File: src/rtl/multicycle_ctrl_if.sv
// Control/status bundle between the multi-cycle sequencer and its datapath.
// The timeout status line exists only when MEMCTRL_TIMEOUT_EN is defined.
interface multicycle_ctrl_if #(
   parameter int CNT_W = 32
);
   logic [6:0]       Opcode;
   logic             Zero;
   logic             mem_ready;
   logic             PCWrite;
   logic             PCWriteCond;
   logic             IRWrite;
   logic             MemRead;
   logic             MemWrite;
   logic             RegWrite;
   logic             MemtoReg;
   logic             ALUSrc;
   logic [1:0]       ALUOp;
   logic [2:0]       state;
   logic             illegal;
   logic [CNT_W-1:0] retired;
`ifdef MEMCTRL_TIMEOUT_EN
   logic             timeout;

   modport master (
      input  Opcode, Zero, mem_ready,
      output PCWrite, PCWriteCond, IRWrite, MemRead, MemWrite, RegWrite,
             MemtoReg, ALUSrc, ALUOp, state, illegal, retired, timeout
   );
   modport slave (
      output Opcode, Zero, mem_ready,
      input  PCWrite, PCWriteCond, IRWrite, MemRead, MemWrite, RegWrite,
             MemtoReg, ALUSrc, ALUOp, state, illegal, retired, timeout
   );
`else
   modport master (
      input  Opcode, Zero, mem_ready,
      output PCWrite, PCWriteCond, IRWrite, MemRead, MemWrite, RegWrite,
             MemtoReg, ALUSrc, ALUOp, state, illegal, retired
   );
   modport slave (
      output Opcode, Zero, mem_ready,
      input  PCWrite, PCWriteCond, IRWrite, MemRead, MemWrite, RegWrite,
             MemtoReg, ALUSrc, ALUOp, state, illegal, retired
   );
`endif
endinterface

File: src/rtl/multicycle_ctrl_fsm.sv
// FETCH/DECODE/EXEC/MEM/WB sequencer for the RV64I-subset multi-cycle datapath.
// Optional memory-wait watchdog enabled by defining MEMCTRL_TIMEOUT_EN.
module multicycle_ctrl_fsm #(
   parameter int CNT_W          = 32,
   parameter int TIMEOUT_CYCLES = 16
) (
   input logic                clk,
   input logic                reset,
   multicycle_ctrl_if.master  bus
);

   typedef enum logic [2:0] {
      FETCH  = 3'd0,
      DECODE = 3'd1,
      EXEC   = 3'd2,
      MEM    = 3'd3,
      WB     = 3'd4,
      TRAP   = 3'd5
   } state_t;

   localparam logic [6:0] OP_R   = 7'b0110011;
   localparam logic [6:0] OP_I   = 7'b0010011;
   localparam logic [6:0] OP_LD  = 7'b0000011;
   localparam logic [6:0] OP_SD  = 7'b0100011;
   localparam logic [6:0] OP_BEQ = 7'b1100011;

   state_t           state_q;
   logic [6:0]       op_q;
   logic             illegal_q;
   logic [CNT_W-1:0] retired_q;

   logic             pc_write;
   logic             pc_write_cond;
   logic             ir_write;
   logic             mem_read;
   logic             mem_write;
   logic             reg_write;
   logic             mem_to_reg;
   logic             alu_src;
   logic [1:0]       alu_op;

   function automatic logic supported(input logic [6:0] op);
      return op inside {OP_R, OP_I, OP_LD, OP_SD, OP_BEQ};
   endfunction

`ifdef MEMCTRL_TIMEOUT_EN
   localparam int WAIT_W = $clog2(TIMEOUT_CYCLES + 1);

   logic [WAIT_W-1:0] wait_q;
   logic              timeout_q;
   logic              waiting;
   logic              expired;

   assign waiting = ((state_q == FETCH) || (state_q == MEM)) && !bus.mem_ready;
   // This edge would be the TIMEOUT_CYCLES-th consecutive stalled cycle.
   assign expired = waiting && (wait_q == WAIT_W'(TIMEOUT_CYCLES - 1));
   assign bus.timeout = timeout_q;
`else
   localparam int unused_timeout = TIMEOUT_CYCLES;
`endif

   always_ff @(posedge clk) begin
      if (reset) begin
         state_q   <= FETCH;
         op_q      <= '0;
         illegal_q <= 1'b0;
         retired_q <= '0;
`ifdef MEMCTRL_TIMEOUT_EN
         wait_q    <= '0;
         timeout_q <= 1'b0;
`endif
      end else begin
         case (state_q)
            FETCH: if (bus.mem_ready) state_q <= DECODE;
            DECODE: begin
               op_q <= bus.Opcode;
               if (supported(bus.Opcode)) begin
                  state_q <= EXEC;
               end else begin
                  state_q   <= TRAP;
                  illegal_q <= 1'b1;
               end
            end
            EXEC: begin
               case (op_q)
                  OP_R, OP_I:   state_q <= WB;
                  OP_LD, OP_SD: state_q <= MEM;
                  OP_BEQ: begin
                     state_q   <= FETCH;
                     retired_q <= retired_q + CNT_W'(1);
                  end
                  default: begin
                     state_q   <= TRAP;
                     illegal_q <= 1'b1;
                  end
               endcase
            end
            MEM: begin
               if (bus.mem_ready) begin
                  if (op_q == OP_LD) begin
                     state_q <= WB;
                  end else begin
                     state_q   <= FETCH;
                     retired_q <= retired_q + CNT_W'(1);
                  end
               end
            end
            WB: begin
               state_q   <= FETCH;
               retired_q <= retired_q + CNT_W'(1);
            end
            TRAP:    illegal_q <= 1'b1;
            default: state_q <= FETCH;
         endcase
`ifdef MEMCTRL_TIMEOUT_EN
         // Watchdog overrides whatever the case above chose.
         if (expired) begin
            state_q   <= TRAP;
            illegal_q <= 1'b1;
            timeout_q <= 1'b1;
            wait_q    <= '0;
         end else if (waiting) begin
            wait_q <= wait_q + 1'b1;
         end else begin
            wait_q <= '0;
         end
`endif
      end
   end

   // Enables decode from the registered state; mem_ready/Zero pass through
   // combinationally so the datapath acts in the same cycle as the ack.
   always_comb begin
      pc_write      = 1'b0;
      pc_write_cond = 1'b0;
      ir_write      = 1'b0;
      mem_read      = 1'b0;
      mem_write     = 1'b0;
      reg_write     = 1'b0;
      mem_to_reg    = 1'b0;
      alu_src       = 1'b0;
      alu_op        = 2'b00;
      if (!reset) begin
         case (state_q)
            FETCH: begin
               mem_read = 1'b1;
               ir_write = bus.mem_ready;
               pc_write = bus.mem_ready;
            end
            EXEC: begin
               case (op_q)
                  OP_R:   alu_op = 2'b10;
                  OP_I: begin
                     alu_op  = 2'b11;
                     alu_src = 1'b1;
                  end
                  OP_LD, OP_SD: begin
                     alu_op  = 2'b00;
                     alu_src = 1'b1;
                  end
                  OP_BEQ: begin
                     alu_op        = 2'b01;
                     pc_write_cond = bus.Zero;
                  end
                  default: ;
               endcase
            end
            MEM: begin
               mem_read  = (op_q == OP_LD);
               mem_write = (op_q == OP_SD);
            end
            WB: begin
               reg_write  = 1'b1;
               mem_to_reg = (op_q == OP_LD);
            end
            default: ;
         endcase
      end
   end

   assign bus.PCWrite     = pc_write;
   assign bus.PCWriteCond = pc_write_cond;
   assign bus.IRWrite     = ir_write;
   assign bus.MemRead     = mem_read;
   assign bus.MemWrite    = mem_write;
   assign bus.RegWrite    = reg_write;
   assign bus.MemtoReg    = mem_to_reg;
   assign bus.ALUSrc      = alu_src;
   assign bus.ALUOp       = alu_op;
   assign bus.state       = state_q;
   assign bus.illegal     = illegal_q;
   assign bus.retired     = retired_q;

endmodule

File: src/flat_wrapper.sv
// flat-port wrapper written by rule: the top's interface ports become plain ports
module multicycle_ctrl_fsm_flat 
#(
   parameter int CNT_W          = 32,
   parameter int TIMEOUT_CYCLES = 16
)
  (clk, reset, bus_Opcode, bus_Zero, bus_mem_ready, bus_PCWrite, bus_PCWriteCond, bus_IRWrite, bus_MemRead, bus_MemWrite, bus_RegWrite, bus_MemtoReg, bus_ALUSrc, bus_ALUOp, bus_state, bus_illegal, bus_retired);
  multicycle_ctrl_if #(.CNT_W(CNT_W)) bus_i ();
  input logic clk;
  input logic reset;
  input wire logic [$bits(bus_i.Opcode)-1:0] bus_Opcode;
  input wire logic [$bits(bus_i.Zero)-1:0] bus_Zero;
  input wire logic [$bits(bus_i.mem_ready)-1:0] bus_mem_ready;
  output wire logic [$bits(bus_i.PCWrite)-1:0] bus_PCWrite;
  output wire logic [$bits(bus_i.PCWriteCond)-1:0] bus_PCWriteCond;
  output wire logic [$bits(bus_i.IRWrite)-1:0] bus_IRWrite;
  output wire logic [$bits(bus_i.MemRead)-1:0] bus_MemRead;
  output wire logic [$bits(bus_i.MemWrite)-1:0] bus_MemWrite;
  output wire logic [$bits(bus_i.RegWrite)-1:0] bus_RegWrite;
  output wire logic [$bits(bus_i.MemtoReg)-1:0] bus_MemtoReg;
  output wire logic [$bits(bus_i.ALUSrc)-1:0] bus_ALUSrc;
  output wire logic [$bits(bus_i.ALUOp)-1:0] bus_ALUOp;
  output wire logic [$bits(bus_i.state)-1:0] bus_state;
  output wire logic [$bits(bus_i.illegal)-1:0] bus_illegal;
  output wire logic [$bits(bus_i.retired)-1:0] bus_retired;
  assign bus_i.Opcode = bus_Opcode;
  assign bus_i.Zero = bus_Zero;
  assign bus_i.mem_ready = bus_mem_ready;
  assign bus_PCWrite = bus_i.PCWrite;
  assign bus_PCWriteCond = bus_i.PCWriteCond;
  assign bus_IRWrite = bus_i.IRWrite;
  assign bus_MemRead = bus_i.MemRead;
  assign bus_MemWrite = bus_i.MemWrite;
  assign bus_RegWrite = bus_i.RegWrite;
  assign bus_MemtoReg = bus_i.MemtoReg;
  assign bus_ALUSrc = bus_i.ALUSrc;
  assign bus_ALUOp = bus_i.ALUOp;
  assign bus_state = bus_i.state;
  assign bus_illegal = bus_i.illegal;
  assign bus_retired = bus_i.retired;
  multicycle_ctrl_fsm #(.CNT_W(CNT_W), .TIMEOUT_CYCLES(TIMEOUT_CYCLES)) u_core (.clk(clk), .reset(reset), .bus(bus_i));
endmodule
File: config.mk
export PLATFORM = asap7
export DESIGN_NAME = multicycle_ctrl_fsm_flat
export DESIGN_NICKNAME = d
export VERILOG_FILES = /design/src/rtl/multicycle_ctrl_if.sv /design/src/rtl/multicycle_ctrl_fsm.sv /design/src/flat_wrapper.sv
export SDC_FILE = /design/constraint.sdc
export NUM_CORES = 1
export LEC_CHECK = 0
export BUFFER_PORTS_ARGS = -buffer_cell BUFx2_ASAP7_75t_R
export CORE_MARGIN = 1.5
export CORE_UTILIZATION = 40
export CORNER = TC
export CTS_BUF_LIST = BUFx8_ASAP7_75t_R
export CTS_CLUSTER_DIAMETER = 25
export DETAILED_ROUTE_END_ITERATION = 16
export SYNTH_ARGS = -nofsm -noshare
export SYNTH_HDL_FRONTEND = slang
export SYNTH_SLANG_ARGS = --single-unit
File: constraint.sdc
# times in ps, capacitances in fF
create_clock -name clk -period 470 [get_ports clk]
set_input_delay 23.5 -clock clk [delete_from_list [all_inputs] [get_ports clk]]
set_output_delay 23.5 -clock clk [all_outputs]
set_load 3 [all_outputs]
==> impl_summary.md, run 1 <==
Global route
The global routing usage summed across all routing layers is 0.0601. Entering global routing, the biggest net connects 24 pins. After global routing the overflow that remains totals 0.

The first global-routing pass estimated roughly 1300 um of wire. The via count of the first global-routing pass is 2,718.

Power
Across the VDD grid, the largest voltage drop is around 0.0018 V. The analysis attributes to cell leakage a power of ~40 nW. The share of total power dissipated in combinational logic is 0.117. Of the total power, registers draw 0.518. The cell area power density is approximately 5200 mW/mm^2. Cell internal power was estimated by the tool at between 150 and 200 uW. The clock share of power is 0.365. Of the total power, the share spent switching nets is 0.273. For this design the total switching power over the nets is a little over 60 uW.

Layout
The register area is ~13 sq um. At the end of the flow, the number of nets in the layout was between 300 and 400. Summing all multi-input logic gate instances after layout gives 20.8 sq um.

Of the cells placed in the final design, the portion with a size suffix greater than 1 is 0.343. The growth of design area from synthesis to finish is 16.8%. The count of antenna diodes in the layout is 0. Fill cells in the final layout number 512. The final standard cell utilization of the core is 0.477.

Setup path
Data on the critical path is required at its endpoint by 507 ps. The startpoint of the most critical register-to-register path is u_core.bus.retired[3]. The setup slack of the worst register-to-register path is 102 ps.

The standard cell with the maximum stage delay on the critical path is OR5x1. At the worst endpoint, the arrival time is between 400 and 500 ps. The number of cells on the worst reg-to-reg path is 6.

The delay of the slowest critical-path stage is about 74 ps. The type of destination of the critical path is a flip-flop. Walking the worst path, the cells encountered are OR4x2 > OR5x1 > OR2x2 > OR5x1 > OR4x1 > NAND2x1. The worst setup path is launched from a flip-flop. The critical path is of the flip-flop to flip-flop type. The worst register-to-register path ends at u_core.bus.retired[22]. Of all nets on the critical path, the largest fanout is 7.

The most numerous cell type found on the critical path is OR5x1.

Detailed routing
For this block, the via count after detailed routing is 2,867. Using the TritonRoute via totals, the vias-per-cell ratio works out to 6.68. The first-pass detailed-route iteration total is 3.

After detailed routing, the number of remaining DRC violations is 0. The detailed router finished its first iteration with 40 violations. The remaining antenna violation count after routing is 0. Dividing the detail-routed wire length by the instance count gives ~1.8 um. The total detailed-routing wirelength is between 700 and 800 um.

Place
The number of buffers added on ports is between 50 and 60. The wire-length estimate of the detail-placed layout is ~600 um. The routability congestion estimate is roughly 0.52.

Clock tree
The root cell of the clock tree is BUFx8. The number of buffers created by CTS is 5. TritonCTS built the clock tree. The number of setup buffers added after CTS is 0. The number of H-tree levels is 2. The clock latency on the worst-skew pair is 50 ps. The longest clock path from root to sink contains 2 buffers. After clock tree synthesis, the repair step resized 0 gates. Clock tree synthesis found a total of between 40 and 50 sinks. The total of hold buffers inserted after clock tree synthesis is 0.

After clock tree synthesis, the clock-pin slew on the worst setup and hold paths is between 15 and 20 ps.

Yosys
Sorting the synthesized cells by area gives the leading types as DFFHQNx1 34%, INVx1 6.4%, AND3x1 5.4%. The share of the Yosys chip area taken by registers is 0.340. The mapped cell area is 36.9 sq um. Among all flip-flop cells after synthesis, the most frequent one is DFFHQNx1. The number of register bits inferred by synthesis is 43. The number of nets handed over by synthesis was 320. The Yosys warning count is 1. The share of synthesized area in the top cell type comes to 0.340. After synthesis, the share of flip-flops with an asynchronous set or reset is 0. After synthesis, the mean cell area works out to ~0.12 sq um. The commonest cells after synthesis are 54 x INVx1, 43 x DFFHQNx1, 23 x AND3x1, 23 x OR3x1. Synthesis handed over a netlist of roughly 310 instances.

After synthesis, the netlist uses 26 different library cells. INVx1 is the most common cell in the netlist. The biggest area contributor in the post-synthesis netlist is DFFHQNx1.

Timing
The number of setup violations in the final report is 0. The largest clock skew in the final design is around 3.5 ps. The part of the cycle the worst path needs is 0.782.

The top achievable clock speed is 2.72 GHz. The count of final hold-check violations was 0. The worst max-slew margin expressed relative to the limit is 0.551. Adding up every negative setup slack in the final design gives 0 ps. The transition time at the pin with the least slew margin is between 100 and 150 ps. The number of max-slew violations in the final report is 0.

Setup repair after global routing left no endpoint under its margin. The final critical path time including I/O delays and setup is about 370 ps.

Floorplan
The number of placement rows is 35. For this configuration, the core starts out at a cell density of 0.409. For this design the top-level I/O count stands at 57. The die outline area is roughly 160 sq um. The floorplan step set the die height to ~13 um.

Measured along the x axis, the die boundary spans between 10 and 15 um. The core area is ~90 sq um.

Worst hold path
The tightest min-delay check is of the input pin to flip-flop type. The worst hold path begins at bus_mem_ready. The worst-case hold path end point is u_core.bus.state[1]. The worst hold path was traced through 3 stages.

Status
The run finished with clean final reports.

Run
The number of maximum-capacitance violations is 0.
[worst max-delay path by stage]
stage,start,endpoint,slack (ps),depth (start not counted)
floorplan,u_core.bus.retired[3],u_core.bus.retired[25],113,7
global placement,u_core.bus.retired[0],u_core.bus.retired[20],103,6
detailed placement,u_core.bus.retired[0],u_core.bus.retired[20],100,6
CTS,u_core.bus.retired[3],u_core.bus.retired[20],102,6
global route,u_core.bus.retired[3],u_core.bus.retired[18],93,6
finish,u_core.bus.retired[3],u_core.bus.retired[22],102,6
[sequential cells by signal, summed over array words and instances (netlist names)]
name	count
u_core.bus.illegal	1
u_core.bus.retired	32
u_core.bus.state	3
u_core.op_q	7
[through the flow]
step                std cells  cell area (sq um)  total power [mW]  hold slack (ps)  setup slack (ps)
floorplan                 309               36.9             0.142             37.6               113
global placement          421               42.0             0.148             65.1               103
detailed placement        421               42.0             0.148             64.7              99.6
CTS                       429               43.1             0.227             10.2               102
global route              429               43.1             0.232             11.3              93.4
finish                    429               43.1             0.226             10.9               102
[cell type report]
| class | count | area share |
|---|---|---|
| clock buffer | 5 | 0.0203 |
| inverter | 54 | 0.0548 |
| tap | 70 | 0.0473 |
| sequential | 43 | 0.291 |
| timing repair buffer | 57 | 0.0967 |
| clock inverter | 3 | 0.00676 |
| multi-input combinational | 197 | 0.483 |
[placed cells by master (no fill, tap or decap), types with 7 or more instances in the layout]
| master | count |
|---|---|
| OR2x2 | 15 |
| AND4x1 | 10 |
| NAND2x1 | 9 |
| NOR2x1 | 16 |
| OR4x1 | 14 |
| DFFHQNx1 | 43 |
| AO21x1 | 10 |
| OR5x1 | 11 |
| OR3x1 | 23 |
| AND3x1 | 23 |
| OA211x2 | 16 |
| INVx1 | 54 |
| BUFx2 | 56 |
| OAI21x1 | 13 |
| AO31x2 | 7 |
[power by group through the flow]
stage | Combinational (mW) | Clock, mW | Sequential (mW)
final | 0.0265 | 0.0824 | 0.117
after global routing | 0.0279 | 0.0866 | 0.117
after CTS | 0.0267 | 0.0836 | 0.117
after detailed placement | 0.0266 | 0 | 0.121
after global placement | 0.0266 | 0 | 0.121
after floorplan | 0.0226 | 0 | 0.120
[cells by family (layout without fill, tap and decap cells)]
family | after synthesis | in the layout | share of synthesized area
flip-flops | 43 | 43 | 0.340
buffers and inverters | 69 | 119 | 0.0959
AND/OR/NAND/NOR | 135 | 135 | 0.347
XOR/XNOR | 6 | 6 | 0.0261
AO/OA/AOI/OAI | 56 | 56 | 0.192
[worst max-delay path: cells and delay by family (launching register included)]
family | cells | cell delay [ps]
flops | 1 | 62
simple gates | 6 | 291
[layer usage]
| metal | vias to the layer above | wire [um] | track usage |
|---|---|---|---|
| M7 | - | 0 | 0 |
| M6 | 0 | 0 | 0 |
| M5 | 0 | 19 | 0.0116 |
| M4 | 31 | 60 | 0.0250 |
| M3 | 121 | 383 | 0.119 |
| M2 | 1533 | 326 | 0.137 |
| M1 | 1182 | - | - |
Power figures use the tool's default switching activity.
==> run 2: changes to the inputs <==
- clock period: 470 -> 330 ps (I/O delays scaled with it)
==> run 2 against run 1 <==
  * Flip-flop and latch count is the same
  * Critical endpoint is now u_core.bus.retired[18]
  * Highest routed layer unchanged
  * Setup slack lost 93 ps
  * Power grew 45%
  * Combinational power grew 71%
  * Sequential share of layout area shrank 1.8 points
  * Critical path depth is the same
  * Largest cell class unchanged
==> impl_summary.md, run 2 (synthesized netlist as in run 1, its figures left out) <==
Timing
Setup repair after global routing left no endpoint under its margin. The transition time at the pin with the least slew margin came to 104 ps (-39.1 ps). The top achievable clock speed is 3.11 GHz (+14%). The part of the cycle the worst path needs was 0.973 (+0.191). The number of max-slew violations in the final report is 0 (unchanged). The number of setup violations in the final report was 0 (unchanged). The worst max-slew margin expressed relative to the limit was 0.674 (+0.122). The final setup slack of the worst path is 8.84 ps (-93.5 ps). The largest clock skew in the final design is 3.12 ps (-0.356 ps). The final critical path time including I/O delays and setup is 321 ps (-46.5 ps).

The count of final hold-check violations is 0 (unchanged).

Clock tree
The clock transition at the register clock pins on the worst setup and hold paths after CTS is 18 ps (about the same). The quantity of gates resized following cts is 0 (unchanged). The buffer depth of the longest clock path is 2 (unchanged). The clock latency on the worst-skew pair is 50 ps (about the same). The number of buffers created by CTS is 5 (unchanged). The root cell of the clock tree is BUFx8.

The number of setup buffers added after CTS came to 0 (unchanged). The number of H-tree levels is 2 (unchanged). The number of clock sinks is 43 (unchanged).

The total of hold buffers inserted after clock tree synthesis is 0 (unchanged). TritonCTS built the clock tree.

Power
The total chip power is 328 uW (+45%). The largest vdd supply drop is 0.00231 V (+28%). The cell area power density came to 7120 mW/mm^2 (+36%). The static leakage power was 46.1 nW (+16%).

Layout
The final-layout fill cell count is 537 (+4.9%). The top cell types in the final layout, fill and taps aside, are 56 x BUFx2, 54 x INVx1, 43 x DFFHQNx1, 32 x BUFx3. The number of flip-flops under the largest register name came to 32 (unchanged). The final net count is 401 (+8.7%). The register area is 12.5 sq um (unchanged). The fraction of layout cells with a size suffix above 1 is 0.396 (+0.0538). The final standard cell utilization of the core is 0.509 (+0.0318). The area of combinational cells with multiple inputs came to 20.8 sq um (unchanged).

The most common cell after layout, fill and taps aside is BUFx2. Compared with the post-synthesis result, the final layout area differs by 24.6%. The count of antenna diodes in the layout is 0 (unchanged).

Floorplan
The core area is 90.3 sq um (unchanged). The die extent in y is 12.6 um (unchanged). The die span in x is 12.6 um (unchanged). The number of placement rows came to 35 (unchanged). The number of primary I/O pins is 57 (unchanged). The die outline area came to 159 sq um (unchanged). The initial standard-cell utilization of the core came to 0.409 (unchanged).

Status
The flow ran to the end, and the final reports show no timing, DRC or antenna violations.

Place
The number of buffers added on ports is 56 (unchanged). The worst setup slack after placement was 5.50 ps (-94.1 ps). The HPWL after detailed placement is 631 um (+3.9%).

The routability congestion estimate is 0.551 (+6.1%).

Detailed routing
The total detailed-routing wirelength is 803 um (+1.6%). The initial DRC count was 65 (+63%). The remaining antenna violation count after routing is 0 (unchanged).

The length of routed wiring on M2 is 328 um (+0.61%). The first-pass detailed-route iteration total is 3 (unchanged). The mean number of vias per cell is 6.60 (-1.3%). The number of design rule violations left after detail routing is 0 (unchanged).

The M4 wire length is 65 um (+8.3%). The per-cell routed wire length came to 1.74 um (-5.4%). The sum of M3 wire segment lengths after detailed routing came to 383 um (unchanged).

The via total after detailed routing is 3,041 (+6.1%).

Setup path
The type of destination of the critical path is a flip-flop. The endpoint arrival time on the critical path is 359 ps (-46 ps). The critical path data required time is 367 ps (-139 ps). The peak fanout along the critical path is 7 (unchanged). The setup path with the least slack is of type flip-flop to flip-flop.

The worst setup path is launched from a flip-flop.

Global route
The first-pass GRT wire length is 1330 um (+3.1%). The overall overflow remaining after global route came to 0 (unchanged). The via count of the first global-routing pass is 2,861 (+5.3%). The largest net degree at the start of global routing is 20 (-17%). The global routing usage summed across all routing layers came to 0.0619 (+0.00184).

Run
The number of maximum-capacitance violations was 0 (unchanged).

Worst hold path
The type of the most critical hold path is input pin to flip-flop.
run 2: changes by cell type in the layout (fill, tap and decap cells not counted), sizes merged:
cell / before / now
BUF: 62 / 95
INV: 57 / 56
run 2: worst paths after layout:
check | startpoint | endpoint | slack [ps] | cells past startpoint
worst max-delay path | u_core.bus.retired[1] | u_core.bus.retired[18] | 9 | 6
worst min-delay path | bus_mem_ready | u_core.bus.state[1] | 5 | 3
worst max register to register | u_core.bus.retired[1] | u_core.bus.retired[18] | 9 | 6
worst min register to register | u_core.bus.illegal | u_core.bus.illegal | 67 | 2
run 2: layout make-up:
type                            instances  share of cell area
Clock inverter                          2             0.00285
Clock buffer                            6              0.0228
Inverter                               54              0.0513
Sequential cell                        43               0.273
Tap cell                               70              0.0444
Multi-Input combinational cell        197               0.453
Timing Repair Buffer                   89               0.153
run 2: where the power goes:
part           internal [mW]  switching [mW]
clock                 0.0638          0.0548
combinational         0.0199          0.0253
sequential             0.161         0.00297
total                  0.244          0.0831
run 2: worst max-delay path, stage by stage, from the launching register on:
cell and delay [ps]:
DFFHQNx1 54, OR4x2 49, OR5x1 43, OR2x2 31, OR5x1 72, OR4x1 48, NAND2x1 12
run 2: metal layers:
metal | vias up | share of wire | global-route usage
M7 | - | 0 | 0
M6 | 0 | 0 | 0
M5 | 0 | 0.031 | 0.0169
M4 | 37 | 0.081 | 0.0248
M3 | 136 | 0.48 | 0.122
M2 | 1622 | 0.41 | 0.138
M1 | 1246 | - | -
run 2: through the flow:
| stage | instance area (sq um) | hold WS, ps | setup TNS, ps | std cells |
|---|---|---|---|---|
| after floorplan | 36.9 | 30.6 | -44.8 | 309 |
| after global placement | 44.8 | 58.3 | 0 | 453 |
| after detailed placement | 44.8 | 58.6 | 0 | 453 |
| after CTS | 46.0 | 5.07 | 0 | 461 |
| after global routing | 46.0 | 5.82 | 0 | 461 |
| final | 46.0 | 5.33 | 0 | 461 |
